[config.mk]
export PLATFORM = asap7
export DESIGN_NAME = apb_des_block_master
export DESIGN_NICKNAME = d
export VERILOG_FILES = /design/src/rtl/apb_des_pkg.sv /design/src/rtl/apb_wait_timer.sv /design/src/rtl/apb_des_block_master.sv
export SDC_FILE = /design/constraint.sdc
export NUM_CORES = 1
export LEC_CHECK = 0
export ABC_CLOCK_PERIOD_IN_PS = 530
export BUFFER_PORTS_ARGS = -buffer_cell BUFx2_ASAP7_75t_R
export CAP_MARGIN = 20
export CELL_PAD_IN_SITES_DETAIL_PLACEMENT = 1
export CELL_PAD_IN_SITES_GLOBAL_PLACEMENT = 1
export CORE_MARGIN = 1.5
export CORE_UTILIZATION = 41
export CORNER = WC
export CTS_CLUSTER_SIZE = 24
export DETAILED_ROUTE_END_ITERATION = 8
export GPL_ROUTABILITY_DRIVEN = 0
export PLACE_DENSITY = 0.81
export SETUP_SLACK_MARGIN = 5.0
export SKIP_CTS_REPAIR_TIMING = 1
export SLEW_MARGIN = 20
export SYNTH_ARGS = -nofsm -noshare
export SYNTH_HDL_FRONTEND = slang
export SYNTH_SLANG_ARGS = --single-unit
[constraint.sdc]
# times in ps, capacitances in fF
create_clock -name PCLK -period 530 [get_ports PCLK]
set_input_delay 79.5 -clock PCLK [delete_from_list [all_inputs] [get_ports PCLK]]
set_output_delay 79.5 -clock PCLK [all_outputs]
set_load 5 [all_outputs]
[src/rtl/apb_des_pkg.sv]
// Shared types and constants for the DES block APB requester.
package apb_des_pkg;

    typedef enum logic [1:0] {
        IDLE   = 2'd0,
        SETUP  = 2'd1,
        ACCESS = 2'd2,
        DONE   = 2'd3
    } state_t;

    localparam logic [3:0] ADDR_LO = 4'h0;
    localparam logic [3:0] ADDR_HI = 4'h1;

    typedef logic [63:0] block_t;

endpackage

[src/rtl/apb_wait_timer.sv]
// Loadable down-counter bounding ACCESS-phase wait states; expire_c flags the last allowed wait cycle.
module apb_wait_timer #(
    parameter int unsigned TIMEOUT = 16
) (
    input  logic PCLK,
    input  logic PRESETn,
    input  logic load,
    input  logic tick,
    output logic expire_c
);

    localparam int unsigned CW = $clog2(TIMEOUT + 1);

    logic [CW-1:0] cnt;

    always_ff @(posedge PCLK or negedge PRESETn) begin
        if (!PRESETn) begin
            cnt <= '0;
        end else if (load) begin
            cnt <= CW'(TIMEOUT);
        end else if (tick && (cnt != '0)) begin
            cnt <= cnt - CW'(1);
        end
    end

    // Expires on the TIMEOUT-th consecutive not-ready ACCESS cycle.
    assign expire_c = tick && (cnt == CW'(1));

endmodule

[src/rtl/apb_des_block_master.sv]
// APB3 requester moving one 64-bit DES block as two 32-bit transfers (low word first).
// Optional write read-back check enabled by defining APB_DES_MASTER_VERIFY_EN.
module apb_des_block_master
    import apb_des_pkg::*;
#(
    parameter int unsigned TIMEOUT   = 16,
    parameter logic [11:0] BASE_ADDR = 12'h000
) (
    input  logic        PCLK,
    input  logic        PRESETn,
    input  logic        start,
    input  logic        wr,
    input  block_t      wdata,
    output block_t      rdata,
    output logic        busy,
    output logic        done,
    output logic        err,
    output logic        timeout,
    output logic        PSEL,
    output logic        PENABLE,
    output logic        PWRITE,
    output logic [11:0] PADDR,
    output logic [31:0] PWDATA,
    input  logic [31:0] PRDATA,
    input  logic        PREADY,
    input  logic        PSLVERR
);

    localparam logic [11:0] ADDR_W0 = {BASE_ADDR[11:4], ADDR_LO};
    localparam logic [11:0] ADDR_W1 = {BASE_ADDR[11:4], ADDR_HI};

    state_t      state;
    logic        widx;
    logic [31:0] wdata_hi;
    logic        expire_c;
    logic        xfer_ok_c;
    logic        slverr_c;
    logic        more_c;
    logic        end_c;

`ifdef APB_DES_MASTER_VERIFY_EN
    block_t      wdata_q;
    logic        vphase;
    logic        miscmp_c;

    assign wdata_hi = wdata_q[63:32];
    // A finished write phase is followed by the read-back phase.
    assign more_c   = !widx || PWRITE;
    assign miscmp_c = vphase && (PRDATA != (widx ? wdata_q[63:32] : wdata_q[31:0]));
`else
    logic [31:0] wdata_q;

    assign wdata_hi = wdata_q;
    assign more_c   = !widx;
`endif

    assign xfer_ok_c = (state == ACCESS) && PREADY && !PSLVERR;
    assign slverr_c  = (state == ACCESS) && PREADY && PSLVERR;
    assign end_c     = slverr_c || expire_c || (xfer_ok_c && !more_c);

    apb_wait_timer #(
        .TIMEOUT (TIMEOUT)
    ) u_wait_timer (
        .PCLK     (PCLK),
        .PRESETn  (PRESETn),
        .load     (state == SETUP),
        .tick     ((state == ACCESS) && !PREADY),
        .expire_c (expire_c)
    );

    always_ff @(posedge PCLK or negedge PRESETn) begin
        if (!PRESETn) begin
            state   <= IDLE;
            widx    <= 1'b0;
            wdata_q <= '0;
            rdata   <= '0;
            busy    <= 1'b0;
            done    <= 1'b0;
            err     <= 1'b0;
            timeout <= 1'b0;
            PSEL    <= 1'b0;
            PENABLE <= 1'b0;
            PWRITE  <= 1'b0;
            PADDR   <= '0;
            PWDATA  <= '0;
`ifdef APB_DES_MASTER_VERIFY_EN
            vphase  <= 1'b0;
`endif
        end else begin
            done <= 1'b0;
            case (state)
                IDLE: begin
                    if (start) begin
`ifdef APB_DES_MASTER_VERIFY_EN
                        wdata_q <= wdata;
                        vphase  <= 1'b0;
`else
                        wdata_q <= wdata[63:32];
`endif
                        widx    <= 1'b0;
                        err     <= 1'b0;
                        timeout <= 1'b0;
                        busy    <= 1'b1;
                        PSEL    <= 1'b1;
                        PENABLE <= 1'b0;
                        PWRITE  <= wr;
                        PADDR   <= ADDR_W0;
                        PWDATA  <= wr ? wdata[31:0] : 32'h0;
                        state   <= SETUP;
                    end
                end
                SETUP: begin
                    PENABLE <= 1'b1;
                    state   <= ACCESS;
                end
                ACCESS: begin
                    if (xfer_ok_c && !PWRITE) begin
                        if (widx) rdata[63:32] <= PRDATA;
                        else      rdata[31:0]  <= PRDATA;
                    end
`ifdef APB_DES_MASTER_VERIFY_EN
                    if (xfer_ok_c && miscmp_c) err <= 1'b1;
`endif
                    if (slverr_c || expire_c) err     <= 1'b1;
                    if (expire_c)             timeout <= 1'b1;

                    if (end_c) begin
                        state   <= DONE;
                        busy    <= 1'b0;
                        done    <= 1'b1;
                        PSEL    <= 1'b0;
                        PENABLE <= 1'b0;
                        PWRITE  <= 1'b0;
                        PADDR   <= '0;
                        PWDATA  <= '0;
                    end else if (xfer_ok_c) begin
                        // Back-to-back: PSEL stays high, next SETUP follows directly.
                        PENABLE <= 1'b0;
                        state   <= SETUP;
                        if (!widx) begin
                            widx   <= 1'b1;
                            PADDR  <= ADDR_W1;
                            PWDATA <= PWRITE ? wdata_hi : 32'h0;
                        end
`ifdef APB_DES_MASTER_VERIFY_EN
                        else begin
                            widx   <= 1'b0;
                            vphase <= 1'b1;
                            PWRITE <= 1'b0;
                            PADDR  <= ADDR_W0;
                            PWDATA <= 32'h0;
                        end
`endif
                    end
                end
                DONE:    state <= IDLE;
                default: state <= IDLE;
            endcase
        end
    end

endmodule
==> results.sh <==
export IMPL_slew_headroom_pct=52.97
export IMPL_peakVddDrop_mv=4.097
export IMPL_drt_wirelength_per_cell_um=2.061
export IMPL_fill_cells=1671
export IMPL_layout_cells_most_common="BUFx2"
export IMPL_m3_length_um=1090
export IMPL_vias=7070
export IMPL_synth_top_cells_by_area="DFFASRHQNx1 59%, AO21x1 9.6%, NOR2x1 6.9%"
export IMPL_grt_pass1_vias=6405
export IMPL_start_util_pct=41.40
export IMPL_path_clk_slew_ps=25
export IMPL_cp_max_fo=51
export IMPL_r2r_start="state[1]"
export IMPL_fin_nets=1134
export IMPL_clock_path_buffers=2
export IMPL_p_leak_nw=1166
export IMPL_start_kind="flip-flop"
export IMPL_endpoint="rdata[3]"
export IMPL_die_width_um=17.98
export IMPL_mostFrequentLayoutCells="280 x BUFx2, 143 x DFFASRHQNx1, 143 x TIEHIx1, 140 x INVx1, 101 x AO21x1"
export IMPL_io_pins=217
export IMPL_min_period_ps=480.5
export IMPL_holdCritPathClass="in2async"
export IMPL_yosysTopAreaCell="DFFASRHQNx1"
export IMPL_rows=55
export IMPL_syn_avg_cell_area_um2=0.1493
export IMPL_syn_area_um2=91.96
export IMPL_numCtsBuffers=17
export IMPL_core_area_um2=222.1
export IMPL_clock_sinks=143
export IMPL_drcViolationCount=0
export IMPL_clk_insertion_delay_late_ps=124
export IMPL_end_kind="flip-flop"
export IMPL_wl_m4_um=317
export IMPL_n_antenna_cell=0
export IMPL_netlist_instances=616
export IMPL_placed_cell_area_um2=115.1
export IMPL_grt_usage_pct=8.301
export IMPL_crit_arrival_ps=591
export IMPL_clock_skew_ps=9.241
export IMPL_finalSetupViolations=0
export IMPL_worst_slew_pin_slew_ps=150.5
export IMPL_ys_types=25
export IMPL_dr_max_layer_used="M5"
export IMPL_yosysSeqAreaShare_pct=58.95
export IMPL_fin_cells=1155
export IMPL_cp_cell_sequence="INVx1, AND4x1, AND3x1, BUFx6f, NOR2x1, AO21x1"
export IMPL_p_per_area_mw_per_mm2=10600
export IMPL_m2Wirelength_um=859
export IMPL_detail_route_first_pass_iterations=4
export IMPL_worstPathRequired_ps=640
export IMPL_multiInputGateArea_um2=28.01
export IMPL_outcome="completed"
export IMPL_finalPower_mw=1.331
export IMPL_reg2reg_depth=6
export IMPL_maxCapViolCount=0
export IMPL_die_y_um=17.98
export IMPL_grt_start_max_net_pins=82
export IMPL_hold_ws_ps=6.202
export IMPL_portBuffers=205
export IMPL_maxSlewViolCount=0
export IMPL_drive_gt1_share_pct=37.99
export IMPL_r2r_slack_ps=49
export IMPL_syn2layout_area_growth_pct=36.52
export IMPL_die_area_um2=323.1
export IMPL_critPathLaunch="state[1]"
export IMPL_root_buffer="BUFx4"
export IMPL_grt_pass1_wl_um=3406
export IMPL_dp_cells=1055
export IMPL_yosys_warnings=1
export IMPL_ant_nets=0
export IMPL_rsz0062_at_grt="false"
export IMPL_setup_tns_final_ps=0
export IMPL_finalHoldViolCount=0
export IMPL_drt_iter0_drc=163
export IMPL_regArea_um2=54.21
export IMPL_cts_tree="done"
export IMPL_dp_hpwl_um=1699
export IMPL_wl_um=2380
export IMPL_slowest_stage="DFFASRHQNx1"
export IMPL_overflow=0
export IMPL_fin_crit_sh_pct=90.66
export IMPL_rr_endpoint="rdata[3]"
export IMPL_max_stage_delay_ps=119
export IMPL_viasPerCell=6.121
export IMPL_crit_type="reg2reg"
export IMPL_yosys_area_top_type_share_pct=58.95
export IMPL_fmax_ghz=2.081
export IMPL_htree_levels=4
export IMPL_ys_seq_elements=143
export IMPL_finalInstanceArea_um2=125.5
-- worst min path at each step --
stage | endpoint | slack [ps] | cells after the start
after floorplan | PADDR[0] | 51 | 0
after global placement | PWDATA[16] | 84 | 1
after detailed placement | PWDATA[16] | 84 | 1
after CTS | rdata[20] | -21 | 1
after global routing | wdata_hi[1] | 0.08 | 3
final | PWDATA[14] | 6 | 3
-- sequential cells by signal (all words and copies together) (netlist names) --
signal,cells
state,2
err,1
wdata_hi,32
u_wait_timer.cnt,5
done,1
widx,1
PWRITE,1
PENABLE,1
PADDR,1
timeout,1
rdata,64
PSEL,1
PWDATA,32
-- per-layer routing --
layer	up-vias	track usage, %
M1	2612	-
M2	3856	18.30
M3	482	15.18
M4	120	4.373
M5	0	3.390
M6	0	0
M7	-	0
-- cell families (layout without fill, tap and decap cells) --
group | after synthesis | in the layout | share of synthesized area [%]
buffers and inverters | 187 | 464 | 10.50
AOI/OAI and AO/OA | 148 | 148 | 17.17
DFF | 143 | 143 | 58.95
and+or+nand+nor | 135 | 135 | 13.11
other | 2 | 154 | 0.09513
xor gates and xnor gates | 1 | 1 | 0.1744
-- where the power goes --
| group | switching (mW) | internal [mW] | total (mW) | leakage, nW |
|---|---|---|---|---|
| clock | 0.102 | 0.126 | 0.228 | 95.0 |
| sequential | 0.0673 | 0.412 | 0.480 | 332 |
| combinational | 0.366 | 0.256 | 0.623 | 738 |
-- critical path, delay by kind of cell (launching register included) --
kind | cells | cell delay, ps
and+or+nand+nor | 3 | 162
DFF | 1 | 119
buffers and inverters | 2 | 119
AOI/OAI and AO/OA | 1 | 39
-- layout make-up --
class | instances | area share (%)
Tap cell | 110 | 2.555
Inverter | 143 | 5.041
Tie cell | 154 | 5.366
Multi-Input combinational cell | 284 | 22.31
Clock buffer | 21 | 3.101
Timing Repair Buffer | 289 | 17.49
Clock inverter | 11 | 0.9524
Sequential cell | 143 | 43.18
-- metrics by stage --
step	setup slack, ps	utilization (%)
after floorplan	84.41	-
after global placement	72.27	51.80
after detailed placement	67.35	51.80
after CTS	62.51	54.09
after global routing	28.60	56.51
final	49.49	56.51
-- synth_stat cells (all sizes together) --
cell	number
DFFASRHQN	143
INV	143
AO21	101
NOR2	73
BUF	44
AND2	31
AO222	27
NAND2	10
AND3	9
AOI21	7
OA21	7
OA211	5
OR3	4
OR4	4
AND4	3
AO32	1
NAND3	1
TIEHI	1
TIELO	1
XNOR2	1
Note: power is estimated with default switching activity, not from simulation.
